==> src/rtl/imm_pkg.sv <==
// rtl/imm_pkg.sv - shared types and constants for the immediate encoder
package imm_pkg;

    typedef enum logic [1:0] {
        IDLE,
        SEARCH,
        DONE
    } imm_enc_state_t;

    localparam int IMM_ROT_W = 4;
    localparam int IMM_VAL_W = 8;
    localparam int IMM_ENC_W = 12;
    localparam logic [IMM_ROT_W-1:0] IMM_ROT_MAX = 4'd15;

endpackage

==> src/rtl/imm_rot_check.sv <==
// rtl/imm_rot_check.sv - tests one rotation: does ROL(val, 2*rot) fit in 8 bits
module imm_rot_check
    import imm_pkg::*;
(
    input  logic [31:0]          val,
    input  logic [IMM_ROT_W-1:0] rot,
    output logic                 hit,
    output logic [IMM_VAL_W-1:0] imm8
);

    logic [5:0]  amt;
    logic [31:0] t;

    // Rotating left by 2*rot undoes the ROR applied when the immediate is expanded.
    always_comb begin
        amt  = {1'b0, rot, 1'b0};
        // amt == 0 makes the right shift 32 wide, which yields 0 and leaves t == val
        t    = (val << amt) | (val >> (6'd32 - amt));
        hit  = (t[31:IMM_VAL_W] == '0);
        imm8 = t[IMM_VAL_W-1:0];
    end

endmodule

==> src/rtl/imm_encoder.sv <==
// rtl/imm_encoder.sv - iterative ARM rotated-immediate encoder; optional IMM_ENC_SEXT_EN adds 12-bit signed fit outputs
module imm_encoder
    import imm_pkg::*;
#(
    parameter int DATA_W = 32,
    parameter int IMM_W  = 12
) (
    input  logic              clk,
    input  logic              reset,
    input  logic              start,
    input  logic [DATA_W-1:0] value,
    output logic              busy,
    output logic              done,
    output logic              valid,
`ifdef IMM_ENC_SEXT_EN
    output logic [IMM_W-1:0]  imm12,
    output logic              sext_ok,
    output logic [IMM_W-1:0]  sext_imm
`else
    output logic [IMM_W-1:0]  imm12
`endif
);

    imm_enc_state_t        state;
    logic [DATA_W-1:0]     val_q;
    logic [IMM_ROT_W-1:0]  rot_q;
    logic                  hit;
    logic [IMM_VAL_W-1:0]  imm8;
    logic                  last_rot;

    imm_rot_check u_rot_check (
        .val  (val_q),
        .rot  (rot_q),
        .hit  (hit),
        .imm8 (imm8)
    );

    assign last_rot = (rot_q == IMM_ROT_MAX);

`ifdef IMM_ENC_SEXT_EN
    logic sext_fit;

    // The constant fits a signed 12-bit field when its top 21 bits are all copies of the sign.
    always_comb begin
        sext_fit = (&val_q[31:11]) | ~(|val_q[31:11]);
    end
`endif

    // Search FSM: one rotation per cycle, results registered on the edge that raises done.
    always_ff @(posedge clk) begin
        if (reset) begin
            state <= IDLE;
            val_q <= '0;
            rot_q <= '0;
            busy  <= 1'b0;
            done  <= 1'b0;
            valid <= 1'b0;
            imm12 <= '0;
`ifdef IMM_ENC_SEXT_EN
            sext_ok  <= 1'b0;
            sext_imm <= '0;
`endif
        end else begin
            done <= 1'b0;
            case (state)
                IDLE, DONE: begin
                    // DONE accepts a new request directly so back-to-back starts lose no cycle
                    if (start) begin
                        val_q <= value;
                        rot_q <= '0;
                        busy  <= 1'b1;
                        state <= SEARCH;
                    end else begin
                        state <= IDLE;
                    end
                end
                SEARCH: begin
                    // First hit wins, so the reported rotation is the smallest one.
                    if (hit || last_rot) begin
                        done  <= 1'b1;
                        busy  <= 1'b0;
                        valid <= hit;
                        imm12 <= hit ? {rot_q, imm8} : '0;
`ifdef IMM_ENC_SEXT_EN
                        sext_ok  <= sext_fit;
                        sext_imm <= sext_fit ? val_q[IMM_W-1:0] : '0;
`endif
                        state <= DONE;
                    end else begin
                        rot_q <= rot_q + 4'd1;
                    end
                end
                default: begin
                    busy  <= 1'b0;
                    state <= IDLE;
                end
            endcase
        end
    end

endmodule
==> config.mk <==
export PLATFORM = asap7
export DESIGN_NAME = imm_encoder
export DESIGN_NICKNAME = d
export VERILOG_FILES = /design/src/rtl/imm_pkg.sv /design/src/rtl/imm_rot_check.sv /design/src/rtl/imm_encoder.sv
export SDC_FILE = /design/constraint.sdc
export NUM_CORES = 1
export LEC_CHECK = 0
export ABC_AREA = 0
export BUFFER_PORTS_ARGS = -buffer_cell BUFx2_ASAP7_75t_R
export CAP_MARGIN = 20
export CORE_MARGIN = 1
export CORE_UTILIZATION = 55
export CORNER = TC
export DETAILED_ROUTE_END_ITERATION = 12
export HOLD_SLACK_MARGIN = 5.0
export MAX_ROUTING_LAYER = M5
export PLACE_DENSITY = 0.79
export RECOVER_POWER = 100
export SETUP_SLACK_MARGIN = 2.0
export SYNTH_ARGS = -nofsm -noshare
export SYNTH_HDL_FRONTEND = slang
export SYNTH_SLANG_ARGS = --single-unit
==> constraint.sdc <==
# times in ps, capacitances in fF
create_clock -name clk -period 405 [get_ports clk]
set_input_delay 101.25 -clock clk [delete_from_list [all_inputs] [get_ports clk]]
set_output_delay 101.25 -clock clk [all_outputs]
set_load 1 [all_outputs]
==> asap7_excerpts/config.mk <==
# From asap7/config.mk (excerpt)
# A value set with ?= is a default, which the design's own settings replace.
export DONT_USE_CELLS          = *x1p*_ASAP7* *xp*_ASAP7*
export DONT_USE_CELLS          += SDF* ICG*
export IO_PLACER_H             ?= M4
export IO_PLACER_V             ?= M5
export PLACE_DENSITY ?= 0.60
export MIN_ROUTING_LAYER       ?= M2
export MIN_CLK_ROUTING_LAYER   ?= M4
export MAX_ROUTING_LAYER       ?= M7
==> asap7_excerpts/tech.lef <==
# From asap7/lef/asap7_tech_1x_201209.lef (excerpt)
LAYER M1
  TYPE ROUTING ;
  DIRECTION VERTICAL ;
  PITCH 0.036 ;
  WIDTH 0.018 ;
END M1
LAYER M2
  TYPE ROUTING ;
  DIRECTION HORIZONTAL ;
  WIDTH 0.018 ;
  PITCH 0.045 0.036 ;
END M2
LAYER M3
  TYPE ROUTING ;
  DIRECTION VERTICAL ;
  PITCH 0.036 ;
  WIDTH 0.018 ;
END M3
LAYER M4
  TYPE ROUTING ;
  DIRECTION HORIZONTAL ;
  PITCH 0.048 ;
  WIDTH 0.024 ;
END M4
LAYER M5
  TYPE ROUTING ;
  DIRECTION VERTICAL ;
  PITCH 0.048 ;
  WIDTH 0.024 ;
END M5
LAYER M6
  TYPE ROUTING ;
  DIRECTION HORIZONTAL ;
  PITCH 0.064 ;
  WIDTH 0.032 ;
END M6
LAYER M7
  TYPE ROUTING ;
  DIRECTION VERTICAL ;
  PITCH 0.064 ;
  WIDTH 0.032 ;
  TYPE ROUTING ;
  DIRECTION VERTICAL ;
END M7
# From asap7/lef/asap7sc7p5t_28_R_1x_220121a.lef (excerpt)
SITE asap7sc7p5t
  CLASS CORE ;
  SIZE 0.054 BY 0.270 ;
END asap7sc7p5t
==> asap7_excerpts/setRC.tcl <==
# From asap7/setRC.tcl (excerpt)
# kohm/um and fF/um, for estimates until the routed wires are extracted.
set_layer_rc -layer M2 -resistance 4.62311E-02 -capacitance 1.84542E-01
set_layer_rc -layer M3 -resistance 3.63251E-02 -capacitance 1.53955E-01
set_layer_rc -layer M4 -resistance 2.03083E-02 -capacitance 1.89434E-01
set_layer_rc -layer M5 -resistance 1.93005E-02 -capacitance 1.71593E-01
set_layer_rc -layer M6 -resistance 1.18619E-02 -capacitance 1.76146E-01
set_layer_rc -layer M7 -resistance 1.25311E-02 -capacitance 1.47030E-01
set_wire_rc -signal -resistance 3.23151E-02 -capacitance 1.73323E-01
set_wire_rc -clock -resistance 5.13971E-02 -capacitance 1.44549E-01
==> asap7_excerpts/cells.lib <==
/* Excerpt of the cell library that the flow read, with its values unchanged. Cells: for some kinds
   of gate, the type with the most total area after synthesis of the first run. Some cells of the
   worst setup path after layout of the first run are included. Delay tables are given for some arcs
   of that path. The other tables are samples, cut to their first index points. Units and nominal
   conditions, the same in each file, are given once. Other cells, attributes and tables are
   omitted. */
/* asap7/lib/NLDM/asap7sc7p5t_AO_RVT_TT_nldm_211120.lib.gz */
library (asap7sc7p5t_AO_RVT_TT_nldm_211120) {
  delay_model : table_lookup;
  capacitive_load_unit (1,ff);
  leakage_power_unit : "1pW";
  time_unit : "1ps";
  voltage_unit : "1V";
  input_threshold_pct_fall : 50;
  input_threshold_pct_rise : 50;
  nom_temperature : 25;
  nom_voltage : 0.7;
  output_threshold_pct_fall : 50;
  output_threshold_pct_rise : 50;
  slew_lower_threshold_pct_fall : 10;
  slew_lower_threshold_pct_rise : 10;
  slew_upper_threshold_pct_fall : 90;
  slew_upper_threshold_pct_rise : 90;
  operating_conditions (PVT_0P7V_25C) {
    process : 1;
    temperature : 25;
    voltage : 0.7;
  }
  lu_table_template (delay_template_7x7_x1) {
    variable_1 : input_net_transition;
    variable_2 : total_output_net_capacitance;
  }
  cell (AO21x1_ASAP7_75t_R) {
    area : 0.08748;
    pin (Y) {
      direction : output;
      function : "(A1 * A2) + (B)";
      timing () {
        related_pin : "A1";
        timing_sense : positive_unate;
        timing_type : combinational;
        cell_fall (delay_template_7x7_x1) {
          index_1 ("5, 10, 20, 40, 80, 160, 320");
          index_2 ("0.72, 1.44, 2.88, 5.76, 11.52, 23.04, 46.08");
          values ( \
            "19.7031, 22.7409, 27.9998, 37.6705, 56.4655, 93.8288, 168.438", \
            "21.1685, 24.2102, 29.479, 39.152, 57.9507, 95.3155, 169.927", \
            "24.4273, 27.4572, 32.7291, 42.4191, 61.2048, 98.5724, 173.187", \
            "29.9196, 33.0527, 38.3962, 48.1216, 66.9248, 104.294, 178.916", \
            "37.4254, 40.6912, 46.1233, 55.9614, 74.99, 112.415, 187.007", \
            "47.9508, 51.4268, 57.055, 66.9553, 86.0345, 123.617, 198.318", \
            "62.997, 66.9094, 72.9047, 83.1086, 101.932, 139.464, 214.216" \
          );
        }
      }
    }
    pin (A1) {
      direction : input;
      capacitance : 0.556025;
    }
    pin (A2) {
      direction : input;
      capacitance : 0.57002;
    }
    pin (B) {
      direction : input;
      capacitance : 0.570737;
    }
  }
}
/* asap7/lib/NLDM/asap7sc7p5t_OA_RVT_TT_nldm_211120.lib.gz */
library (asap7sc7p5t_OA_RVT_TT_nldm_211120) {
  power_lut_template (power_template_7x7_x1) {
    variable_1 : input_transition_time;
    variable_2 : total_output_net_capacitance;
  }
  cell (OA211x2_ASAP7_75t_R) {
    area : 0.11664;
    leakage_power () {
      value : 158.446;
    }
    pin (Y) {
      direction : output;
      function : "(A1 * B * C) + (A2 * B * C)";
      internal_power () {
        related_pin : "C";
        when : "(!A1 * A2 * B)";
        rise_power (power_template_7x7_x1) {
          index_1 ("5, 10, 20");
          index_2 ("1.44, 2.88");
          values ( \
            "0.182451, 0.188444", \
            "0.18054, 0.186668", \
            "0.179179, 0.184837" \
          );
        }
      }
    }
    pin (A1) {
      direction : input;
      capacitance : 0.488092;
    }
    pin (A2) {
      direction : input;
      capacitance : 0.516908;
    }
    pin (B) {
      direction : input;
      capacitance : 0.393812;
    }
    pin (C) {
      direction : input;
      capacitance : 0.404454;
    }
  }
}
/* asap7/lib/NLDM/asap7sc7p5t_SEQ_RVT_TT_nldm_220123.lib */
library (asap7sc7p5t_SEQ_RVT_TT_nldm_220123) {
  power_lut_template (passive_power_template_7x1) {
    variable_1 : input_transition_time;
  }
  cell (DFFHQNx1_ASAP7_75t_R) {
    area : 0.2916;
    leakage_power () {
      value : 229.737;
    }
    pin (QN) {
      direction : output;
      function : "IQN";
    }
    pin (CLK) {
      direction : input;
      capacitance : 0.474736;
      internal_power () {
        when : "(!D * !QN)";
        fall_power (passive_power_template_7x1) {
          index_1 ("5, 10");
          values ( \
            "0.573837, 0.570405" \
          );
        }
      }
    }
    pin (D) {
      direction : input;
      capacitance : 0.558822;
    }
    ff (IQN,IQNN) {
      clocked_on : "CLK";
      next_state : "!D";
    }
  }
}
/* asap7/lib/NLDM/asap7sc7p5t_SIMPLE_RVT_TT_nldm_211120.lib.gz */
library (asap7sc7p5t_SIMPLE_RVT_TT_nldm_211120) {
  lu_table_template (delay_template_7x7_x1) {
    variable_1 : input_net_transition;
    variable_2 : total_output_net_capacitance;
  }
  cell (NAND2x1_ASAP7_75t_R) {
    area : 0.08748;
    leakage_power () {
      value : 91.2355;
    }
    pin (Y) {
      direction : output;
      function : "(!A) + (!B)";
    }
    pin (A) {
      direction : input;
      capacitance : 0.990183;
    }
    pin (B) {
      direction : input;
      capacitance : 0.990331;
    }
  }
  cell (OR3x1_ASAP7_75t_R) {
    area : 0.08748;
    pin (Y) {
      direction : output;
      function : "(A) + (B) + (C)";
      timing () {
        related_pin : "B";
        timing_sense : positive_unate;
        timing_type : combinational;
        cell_fall (delay_template_7x7_x1) {
          index_1 ("5, 10, 20, 40, 80, 160, 320");
          index_2 ("0.72, 1.44, 2.88, 5.76, 11.52, 23.04, 46.08");
          values ( \
            "27.4302, 31.0292, 36.947, 47.2419, 66.3424, 103.807, 178.462", \
            "28.5706, 32.1562, 38.094, 48.3869, 67.5059, 104.964, 179.622", \
            "30.9661, 34.5532, 40.4876, 50.7821, 69.9154, 107.366, 182.025", \
            "35.4464, 39.0772, 45.0603, 55.3883, 74.5117, 111.955, 186.613", \
            "42.1911, 46.0072, 52.2006, 62.8343, 82.1971, 119.682, 194.327", \
            "52.2049, 56.285, 62.7755, 73.5906, 93.0974, 131.046, 205.641", \
            "67.7803, 72.1708, 79.2073, 90.3937, 110.074, 147.822, 223.104" \
          );
        }
      }
    }
    pin (A) {
      direction : input;
      capacitance : 0.591509;
    }
    pin (B) {
      direction : input;
      capacitance : 0.553062;
    }
    pin (C) {
      direction : input;
      capacitance : 0.553348;
    }
  }
}
The excerpt's cells in the synthesized netlist of the first run.
Instances and area: DFFHQNx1 (count 53, total area 15.455 µm²); OA211x2 (count 81, total area 9.448 µm²); NAND2x1 (count 63, total area 5.511 µm²); AO21x1 (count 50, total area 4.374 µm²); OR3x1 (count 37, total area 3.237 µm²); other types (36) (count 352, total area 34.205 µm²); total (count 636, total area 72.229 µm²).

Slew, load and delay along the final worst setup path of the first run. Loads are pin plus wire capacitance. Wire resistance can move a delay away from a plain table lookup.

Kind: register to register. Launch clock arrival: 62.6 ps.

Arcs: DFFHQNx2 (pins CLK to QN, edge in and out rise to fall, wire delay to the input 0.0 ps, slew at the input 33.0 ps, load 6.34 fF, arc delay 82.4 ps); BUFx12f (pins A to Y, edge in and out fall to fall, wire delay to the input 0.3 ps, slew at the input 43.2 ps, load 10.87 fF, arc delay 29.5 ps); BUFx6f (pins A to Y, edge in and out fall to fall, wire delay to the input 2.2 ps, slew at the input 15.6 ps, load 2.69 fF, arc delay 19.5 ps); BUFx6f (pins A to Y, edge in and out fall to fall, wire delay to the input 0.2 ps, slew at the input 7.8 ps, load 2.85 fF, arc delay 16.8 ps); AO21x1 (pins A1 to Y, edge in and out fall to fall, wire delay to the input 0.1 ps, slew at the input 7.8 ps, load 1.48 fF, arc delay 23.7 ps); OR3x1 (pins B to Y, edge in and out fall to fall, wire delay to the input 0.1 ps, slew at the input 15.0 ps, load 2.04 fF, arc delay 35.7 ps); AO221x1 (pins B2 to Y, edge in and out fall to fall, wire delay to the input 0.3 ps, slew at the input 21.4 ps, load 0.67 fF, arc delay 31.7 ps); OA21x2 (pins A1 to Y, edge in and out fall to fall, wire delay to the input 0.1 ps, slew at the input 11.7 ps, load 0.63 fF, arc delay 23.6 ps); OR5x1 (pins B to Y, edge in and out fall to fall, wire delay to the input 0.1 ps, slew at the input 8.5 ps, load 1.49 fF, arc delay 45.7 ps); AOI221x1 (pins B1 to Y, edge in and out fall to rise, wire delay to the input 0.2 ps, slew at the input 22.0 ps, load 1.23 fF, arc delay 20.4 ps); BUFx6f (pins A to Y, edge in and out rise to rise, wire delay to the input 0.0 ps, slew at the input 27.9 ps, load 5.53 fF, arc delay 23.8 ps); OA211x2 (pins A2 to Y, edge in and out rise to rise, wire delay to the input 0.4 ps, slew at the input 13.2 ps, load 5.40 fF, arc delay 37.8 ps); AND3x1 (pins A to Y, edge in and out rise to rise, wire delay to the input 0.5 ps, slew at the input 32.5 ps, load 0.88 fF, arc delay 29.9 ps); OR3x2 (pins B to Y, edge in and out rise to rise, wire delay to the input 0.1 ps, slew at the input 16.2 ps, load 0.67 fF, arc delay 17.9 ps).

Data arrival time: 505.6 ps. Data required time: 456.3 ps. Setup slack: -49.2 ps.

==> impl_metrics.json, run 1 <==
{
  "routedWlPerCell_um": 2.10,
  "cp-end-kind": "flip-flop",
  "tightest_slew_ps": 219,
  "grt_overflow": 0,
  "coreArea_um2": 129,
  "yosys_warnings": 1,
  "worst_hold_path_type": "flip-flop to flip-flop",
  "period_minus_slack_ps": 454,
  "final_common_cell": "BUFx3",
  "worstHoldEndpoint": "imm12[11]",
  "grt_max_degree": 49,
  "finalSetupTns_ps": -859,
  "crit_required_ps": 456,
  "grtUsageTotal_pct": 16.4,
  "final_max_slew_viol_count": 0,
  "nNetsFinal": 840,
  "violations": "negative setup slack",
  "crit_path_top_delay_cell": "DFFHQNx2",
  "die_y_um": 13.5,
  "r2r_setup_slack_ps": -49,
  "num_io_pins": 50,
  "dr.pass1.iters": 4,
  "max_freq_ghz": 2.20,
  "first_global_vias": 6110,
  "pre_cts_slack_ps": -58.3,
  "crit-reg2reg-launch": "rot_q[1]",
  "rr_endpoint": "rot_q[2]",
  "cts_tree": "done",
  "num_vias": 6803,
  "ant_nets": 0,
  "fin_skew_ps": 5.33,
  "min_from": "imm12[11]",
  "cts_buffers": 5,
  "maxSlewHeadroom_pct": 31.6,
  "p_leak_nw": 101,
  "numPortBuffers": 49,
  "fp.dieArea_um2": 181,
  "outcome": "finished, violations left",
  "clk_latency_ps": 64,
  "synth_top_flop_cell": "DFFHQNx1",
  "place.gp.congestion": 0.715,
  "synthArstFlopShare_pct": 0,
  "path_cells": "BUFx12f > BUFx6f > BUFx6f > AO21x1 > OR3x1 > AO221x1 > OA21x2 > OR5x1 > AOI221x1 > BUFx6f > OA211x2 > AND3x1 > OR3x2",
  "cts-root-buf": "BUFx4",
  "place.detailed.hpwl_um": 1410,
  "synth_seq_cells": 53,
  "synthCells": 636,
  "grt_pass1_wl_um": 2960,
  "viasPerCell": 7.64,
  "setup_viol": 21,
  "yosysUniqueCellTypes": 41,
  "final-hold-violation-count": 0,
  "detail_route.iter0.violations": 160,
  "critical_path_arrival_ps": 506,
  "rows": 42,
  "yosysSeqAreaShare_pct": 21.4,
  "synth_nets": 671,
  "setup_ws_ps": -49.2,
  "power.density_mw_per_mm2": 5620,
  "syn_to_final_growth_pct": 27.7,
  "critPathLaunchType": "flip-flop",
  "cts_sinks": 53,
  "rsz0062_at_grt": "true",
  "hold_depth": 2,
  "drv_cap": 0,
  "path_class": "flip-flop to flip-flop",
  "die_w_um": 13.5,
  "initial_utilization_pct": 55.9,
  "cts_max_level": 2,
  "synth.cell_area_um2": 72.2,
  "syn_avg_cell_area_um2": 0.114,
  "wl_um": 1870,
  "slowest_delay_ps": 82,
  "cts.reportedPaths.clkPinSlew_ps": 33,
  "whs_ps": 63.1,
  "mostFrequentLayoutCells": "BUFx3, OA211x2, NAND2x1",
  "worst_path_most_repeated_cell": "BUFx6f",
  "cts_buffer_depth": 2,
  "ir_drop_uv": 2530,
  "finalCritPeriodShare_pct": 112,
  "n_antenna_cell": 0,
  "drc_errors": 0,
  "drive_above_1_share_pct": 53.6,
  "path_max_fanout": 8,
  "reg2regPathDepth": 13
}
## timing repair
item                                   in CTS  in global routing
setup endpoints to repair                  21                 21
resized for setup                          37                  3
hold buffers                                0                  0
endpoints found under the hold margin       0                  0
setup buffers                              15                  3
pin swaps                                  25                 10
cloned                                      5                  0
## cell families (layout without fill, tap and decap cells)
group	after synthesis	in the layout	share of synthesized area [%]
AND/OR/NAND/NOR	242	245	30.8
AO/OA/AOI/OAI	227	227	35.9
buffers and inverters	110	277	11.0
flip-flops	53	53	21.4
XOR/XNOR	4	4	0.888
## per-layer routing
layer	vias up	global-route usage, %	wire length (µm)
M1	2618	-	-
M2	3599	27.5	640
M3	523	27.8	985
M4	63	2.82	192
M5	0	2.41	46
M6	0	-	0
M7	-	-	0
## where the power goes
group | total, mW | internal, mW | switching [mW]
logic | 0.252 | 0.142 | 0.110
clock network | 0.0903 | 0.0358 | 0.0545
registers | 0.176 | 0.165 | 0.0115
## metrics by stage
| stage | std cells | cell area, µm² | util [%] | power, mW |
|---|---|---|---|---|
| final | 890 | 92.2 | 71.4 | 0.518 |
| after detailed placement | 859 | 87.1 | 67.4 | 0.422 |
| after floorplan | 636 | 72.6 | - | 0.352 |
| after CTS | 887 | 91.7 | 71.0 | 0.514 |
| after global routing | 890 | 92.2 | 71.4 | 0.532 |
| after global placement | 859 | 87.1 | 67.4 | 0.420 |
## worst max path at each step
stage | cells past startpoint | start | slack, ps | to
floorplan | 13 | rot_q[1] | -14 | rot_q[1]
global placement | 12 | rot_q[1] | -51 | imm12[11]
detailed placement | 12 | rot_q[1] | -58 | imm12[11]
CTS | 12 | rot_q[1] | -43 | rot_q[0]
global route | 14 | rot_q[1] | -56 | rot_q[0]
finish | 13 | rot_q[1] | -49 | rot_q[2]
## flip-flops by register name, summed over array words and instances, names as in the netlist
signal,flops
val_q,32
imm12,12
rot_q,4
state,2
busy,1
done,1
valid,1
## critical path: cells and delay by family (launching register included)
kind | cells | cell delay (ps)
compound gates | 5 | 137
flops | 1 | 82
buf+inv | 4 | 90
simple gates | 4 | 129
## cells in the mapped netlist (2+ instances only)
cell type	number	share of area (%)
OA211x2	81	13
NAND2x1	63	7.6
DFFHQNx1	53	21
AO21x1	50	6.1
BUFx2	44	4.4
INVx1	43	2.6
OR3x1	37	4.5
OR2x2	32	3.9
AOI21x1	30	4.8
AND2x2	28	3.4
AND3x1	26	3.1
OA21x2	26	3.7
NOR2x1	24	2.9
BUFx3	10	1.2
AND4x1	9	1.3
OAI21x1	9	1.5
AOI211x1	8	1.9
OR4x1	6	0.85
OR5x1	6	0.97
AO32x1	5	0.81
BUFx6f	5	1.0
OAI22x1	5	1.0
XNOR2x2	4	0.89
AO221x1	3	0.61
AOI221x1	3	0.85
BUFx12f	3	1.1
BUFx4f	3	0.48
NAND3x1	3	0.67
OA22x2	3	0.61
AND2x4	2	0.40
NOR3x1	2	0.44
## area by class of cell
cell class              count  area (µm²)
multi-input cells         476        50.0
fillers                   610        37.0
repair buffers            224        21.1
flip-flops and latches     53        15.5
well taps                  84        2.45
inverters                  45        2.08
clock buffers               6       0.714
clock inverters             2       0.394
Note: power is estimated with default switching activity, not from simulation.
==> run 2, diff against run 1 <==
--- a/config.mk
+++ b/config.mk
@@ -14,7 +14,7 @@
 export DETAILED_ROUTE_END_ITERATION = 12
 export HOLD_SLACK_MARGIN = 5.0
 export MAX_ROUTING_LAYER = M5
-export PLACE_DENSITY = 0.79
+export PLACE_DENSITY_LB_ADDON = 0.25
 export RECOVER_POWER = 100
 export SETUP_SLACK_MARGIN = 2.0
 export SYNTH_ARGS = -nofsm -noshare
==> constraint.sdc (replaced) <==
# times in ps, capacitances in fF
create_clock -name clk -period 370 [get_ports clk]
set_input_delay 92.5 -clock clk [delete_from_list [all_inputs] [get_ports clk]]
set_output_delay 92.5 -clock clk [all_outputs]
set_load 1 [all_outputs]
==> run 2 against run 1 <==
Against the previous run: worst hold slack worse by 5.7 ps; die area unchanged; register-to-register slack worse by 37 ps; critical path type unchanged; the flow still finishes with violations (negative setup slack).
==> impl_metrics.json, run 2 (synthesis results as in run 1) <==
{
  "final-hold-violation-count": 0,
  "routedWlPerCell_um": 2.00,
  "detail_route.iter0.violations": 139,
  "worst_hold_path_type": "input port to flip-flop",
  "fin_skew_ps": 4.34,
  "regMostFlops": "val_q",
  "post_dp_cell_area_um2": 86.4,
  "finalCritPeriodShare_pct": 123,
  "crit_required_ps": 419,
  "pre_cts_slack_ps": -80.8,
  "violations": "negative setup slack",
  "largest_register_ffs": 32,
  "wl_m3_um": 940,
  "cp-end-kind": "flip-flop",
  "max_freq_ghz": 2.19,
  "cts_sinks": 53,
  "viasPerCell": 7.48,
  "ant_nets": 0,
  "cts-root-buf": "BUFx4",
  "initial_utilization_pct": 55.9,
  "maxSlewHeadroom_pct": 15.4,
  "ctsHoldBuffers": 0,
  "route.m4.wl_um": 158,
  "drc_errors": 0,
  "switching_share_pct": 32.8,
  "grt_max_degree": 57,
  "p_leak_nw": 96.1,
  "rsz0062_at_grt": "true",
  "n_antenna_cell": 0,
  "clock_power_share_pct": 18.1,
  "final_max_slew_viol_count": 0,
  "power.share.sequential_pct": 34.5,
  "grt_overflow": 0,
  "outcome": "finished, violations left",
  "grt_pass1_wl_um": 2870,
  "die_y_um": 13.5,
  "mostFrequentLayoutCells": "BUFx3, OA211x2, NAND2x1",
  "fp.dieArea_um2": 181,
  "coreArea_um2": 129,
  "cts_max_level": 2,
  "cts_buffer_depth": 2,
  "num_vias": 6623,
  "dr.pass1.iters": 4,
  "drive_above_1_share_pct": 52.6,
  "wl_um": 1770,
  "place.gp.congestion": 0.734,
  "nNetsFinal": 835,
  "totalPowerFinal_uw": 562,
  "first_global_vias": 6099,
  "wirelength_m2_um": 642,
  "critical_path_arrival_ps": 506,
  "path_max_fanout": 40,
  "fin_area_um2": 90.0,
  "ir_drop_uv": 3050,
  "period_minus_slack_ps": 456,
  "p_int_uw": 378,
  "rows": 42,
  "grtUsageTotal_pct": 15.8,
  "num_io_pins": 50,
  "setup_ws_ps": -86.4,
  "comb_power_share_pct": 47.3,
  "drv_cap": 0,
  "final_common_cell": "BUFx3",
  "power.density_mw_per_mm2": 6250,
  "tightest_slew_ps": 271,
  "clk_latency_ps": 62,
  "p_switching_uw": 184,
  "cts_tree": "done",
  "reg_top3": "val_q (32), imm12 (12), rot_q (4)",
  "cts.reportedPaths.clkPinSlew_ps": 31,
  "n_fill_cell": 702,
  "path_class": "flip-flop to flip-flop",
  "cts_buffers": 5,
  "syn_to_final_growth_pct": 24.5,
  "place.detailed.hpwl_um": 1380,
  "die_w_um": 13.5,
  "numPortBuffers": 49,
  "setup_viol": 21,
  "critPathLaunchType": "flip-flop"
}
[run 2: changes by cell type in the layout (fill, tap and decap cells not counted), sizes merged]
cell	delta
AND3	-1
BUF	-2
CKINVDC	-1
INV	-1
[run 2: critical path: stages (launching register included)]
cell and delay [ps]:
DFFHQNx2 72, BUFx12f 31, NAND2x1 18, OA211x2 44
OR4x1 43, OR2x2 27, AND2x2 21, OR5x1 43
AOI221x1 29, BUFx3 31, AND3x4 36, NOR2x2 18
OAI21x1 17
[run 2: final cells by class]
| type | count | area (µm²) | area share, % |
|---|---|---|---|
| Multi-Input combinational cell | 475 | 49.5 | 55.0 |
| Timing Repair Buffer | 220 | 19.6 | 21.8 |
| Sequential cell | 53 | 15.5 | 17.2 |
| Tap cell | 84 | 2.45 | 2.72 |
| Inverter | 45 | 2.03 | 2.25 |
| Clock buffer | 8 | 0.948 | 1.05 |
[run 2: final timing paths]
kind              startpoint        end  slack, ps  depth (start not counted)
setup / recovery    rot_q[1]  imm12[11]        -86                         12
hold / removal     value[11]  val_q[11]         57                          2
hold reg to reg    imm12[10]  imm12[10]         66                          2
setup reg to reg    rot_q[1]  imm12[11]        -86                         12
[run 2: power by group through the flow]
| stage | combinational, mW | sequential [mW] | clock, mW |
|---|---|---|---|
| global route | 0.275 | 0.195 | 0.107 |
| floorplan | 0.189 | 0.197 | 0 |
| finish | 0.266 | 0.194 | 0.102 |
| global placement | 0.255 | 0.201 | 0 |
| detailed placement | 0.258 | 0.201 | 0 |
| CTS | 0.262 | 0.194 | 0.102 |
[run 2: timing repair]
| action | 4_1_cts | 5_1_grt |
|---|---|---|
| pin swaps | 30 | 18 |
| gates cloned | 2 | 0 |
| setup endpoints to repair | 21 | 21 |
| setup buffers | 17 | 3 |
| resized for setup | 15 | 1 |
[run 2: through the flow]
stage                     cells  setup TNS, ps  hold WS [ps]  utilization (%)
after floorplan             636           -873          61.6                -
final                       885          -1697          57.3             69.6
after global routing        885          -1838          54.3             69.6
after global placement      855          -1367          64.5             66.9
after detailed placement    855          -1490          65.3             66.9
after CTS                   882          -1453          56.8             69.5
[run 2: metal layers]
| metal | up-vias | GRT usage (%) | part of all wire [%] |
|---|---|---|---|
| M7 | - | - | 0 |
| M1 | 2606 | - | - |
| M2 | 3565 | 27.0 | 36 |
| M4 | 32 | 2.49 | 8.9 |
| M6 | 0 | - | 0 |
| M3 | 420 | 26.7 | 53 |
| M5 | 0 | 2.00 | 1.5 |
==> run 3, diff against run 2 <==
--- a/config.mk
+++ b/config.mk
@@ -15,7 +15,6 @@
 export HOLD_SLACK_MARGIN = 5.0
 export MAX_ROUTING_LAYER = M5
 export PLACE_DENSITY_LB_ADDON = 0.25
-export RECOVER_POWER = 100
 export SETUP_SLACK_MARGIN = 2.0
 export SYNTH_ARGS = -nofsm -noshare
 export SYNTH_HDL_FRONTEND = slang
==> run 3 against run 2 <==
Against the previous run: the flow still finishes with violations (negative setup slack); non-clock buffer count did not move; via count barely moved; critical path type unchanged; maximum frequency is 0.12% lower; first-iteration DRC count stayed put.
==> impl_metrics.json, run 3 (synthesis results as in run 1) <==
{
  "outcome": "finished, violations left",
  "violations": "negative setup slack",
  "max_freq_ghz": 2.19,
  "num_io_pins": 50,
  "detail_route.iter0.violations": 139,
  "ir_drop_uv": 3050,
  "crit_required_ps": 419,
  "syn_to_final_growth_pct": 24.7,
  "cts_buffer_depth": 2,
  "path_max_fanout": 40,
  "num_vias": 6619,
  "crit_path_top_delay_cell": "DFFHQNx2",
  "worst_hold_path_type": "input port to flip-flop",
  "tightest_slew_ps": 149,
  "place.detailed.hpwl_um": 1380,
  "clock_power_share_pct": 18.1,
  "finalCritPeriodShare_pct": 124,
  "cts_max_level": 2,
  "cp_top_family": "simple AND/OR/NAND/NOR gates",
  "post-place-cells": 855,
  "mostFrequentLayoutCells": "BUFx3, OA211x2, NAND2x1",
  "rsz0062_at_grt": "true",
  "largest_register_ffs": 32,
  "critPathLaunchType": "flip-flop",
  "clk_latency_ps": 62,
  "wl_um": 1770,
  "grt_pass1_wl_um": 2870,
  "setup_ws_ps": -87.0,
  "fp.dieArea_um2": 181,
  "layoutNonFillerInstCount": 885,
  "reg_top3": "val_q (32), imm12 (12), rot_q (4)",
  "p_int_uw": 378,
  "whs_ps": 57.3,
  "final_max_slew_viol_count": 0,
  "regMostFlops": "val_q",
  "final_common_cell": "BUFx3",
  "dr.pass1.iters": 4,
  "viasPerCell": 7.48,
  "rows": 42,
  "n_fill_cell": 700,
  "regArea_um2": 15.5,
  "first_global_vias": 6099,
  "slowest_delay_ps": 72,
  "cts_sinks": 53,
  "finalSetupTns_ps": -1699,
  "drc_errors": 0,
  "initial_utilization_pct": 55.9,
  "grt_max_degree": 57,
  "power.share.sequential_pct": 34.6,
  "path_cells": "BUFx12f > NAND2x1 > OA211x2 > OR4x1 > OR2x2 > AND2x2 > OR5x1 > AOI221x1 > BUFx3 > AND3x4 > NOR2x2 > OAI21x1",
  "switching_share_pct": 32.8,
  "coreArea_um2": 129,
  "numPortBuffers": 49,
  "p_leak_nw": 96.3,
  "power.density_mw_per_mm2": 6240,
  "maxSlewHeadroom_pct": 53.4,
  "final_util_pct": 69.7,
  "grt_overflow": 0,
  "die_y_um": 13.5,
  "multi_input_area_um2": 49.5,
  "routedWlPerCell_um": 2.00,
  "comb_power_share_pct": 47.3,
  "ant_nets": 0,
  "cts.reportedPaths.clkPinSlew_ps": 31,
  "path_class": "flip-flop to flip-flop",
  "drv_cap": 0,
  "period_minus_slack_ps": 457,
  "fin_skew_ps": 4.37,
  "nNetsFinal": 835,
  "cts_tree": "done",
  "critical_path_arrival_ps": 506,
  "p_switching_uw": 185,
  "place.gp.congestion": 0.734,
  "drive_above_1_share_pct": 52.6,
  "cts_buffers": 5,
  "final-hold-violation-count": 0,
  "critPathBufInv": 2,
  "n_antenna_cell": 0,
  "grtUsageTotal_pct": 15.8,
  "setup_viol": 21,
  "cts-root-buf": "BUFx4",
  "die_w_um": 13.5,
  "cp-end-kind": "flip-flop"
}
run 3: cell count changes in the layout (fill, tap and decap cells not counted):
cell	before	now
BUFx2	52	49
BUFx3	151	153
BUFx6f	16	17
run 3: power groups by stage:
stage | clock, mW | combinational (mW) | sequential, mW
after floorplan | 0 | 0.189 | 0.197
after global placement | 0 | 0.255 | 0.201
after detailed placement | 0 | 0.258 | 0.201
after CTS | 0.102 | 0.262 | 0.194
after global routing | 0.107 | 0.275 | 0.195
final | 0.102 | 0.266 | 0.194
run 3: area by class of cell:
cell class / instances / area share (%)
multi-input cells: 475 / 54.9
repair buffers: 220 / 21.9
flip-flops and latches: 53 / 17.2
well taps: 84 / 2.72
inverters: 45 / 2.25
clock buffers: 8 / 1.05
run 3: through the flow:
stage                     worst slack [ps]  total power [mW]  instance area [µm²]
after floorplan                      -47.8             0.386                 72.6
after global placement               -75.5             0.456                 86.4
after detailed placement             -80.8             0.459                 86.4
after CTS                            -75.3             0.559                 89.7
after global routing                 -92.4             0.577                 90.1
final                                -87.0             0.562                 90.1
run 3: what timing repair did:
item                                    4_1_cts  5_1_grt
hold buffers                                  0        0
cloned                                        2        0
pin swaps                                    30       18
endpoints found under the setup margin       21       21
setup buffers                                17        3
resized for setup                            15        1
run 3: worst paths after layout:
check	to	slack (ps)	cells past startpoint	from
setup / recovery	imm12[11]	-87	12	rot_q[1]
hold / removal	val_q[11]	57	2	value[11]
setup reg to reg	imm12[11]	-87	12	rot_q[1]
hold reg to reg	imm12[10]	66	2	imm12[10]
run 3: metal layers:
metal | vias up | track usage (%) | wire (µm)
M7 | - | - | 0
M6 | 0 | - | 0
M5 | 0 | 2.00 | 27
M4 | 32 | 2.49 | 158
M3 | 414 | 26.7 | 939
M2 | 3567 | 27.0 | 643
M1 | 2606 | - | -
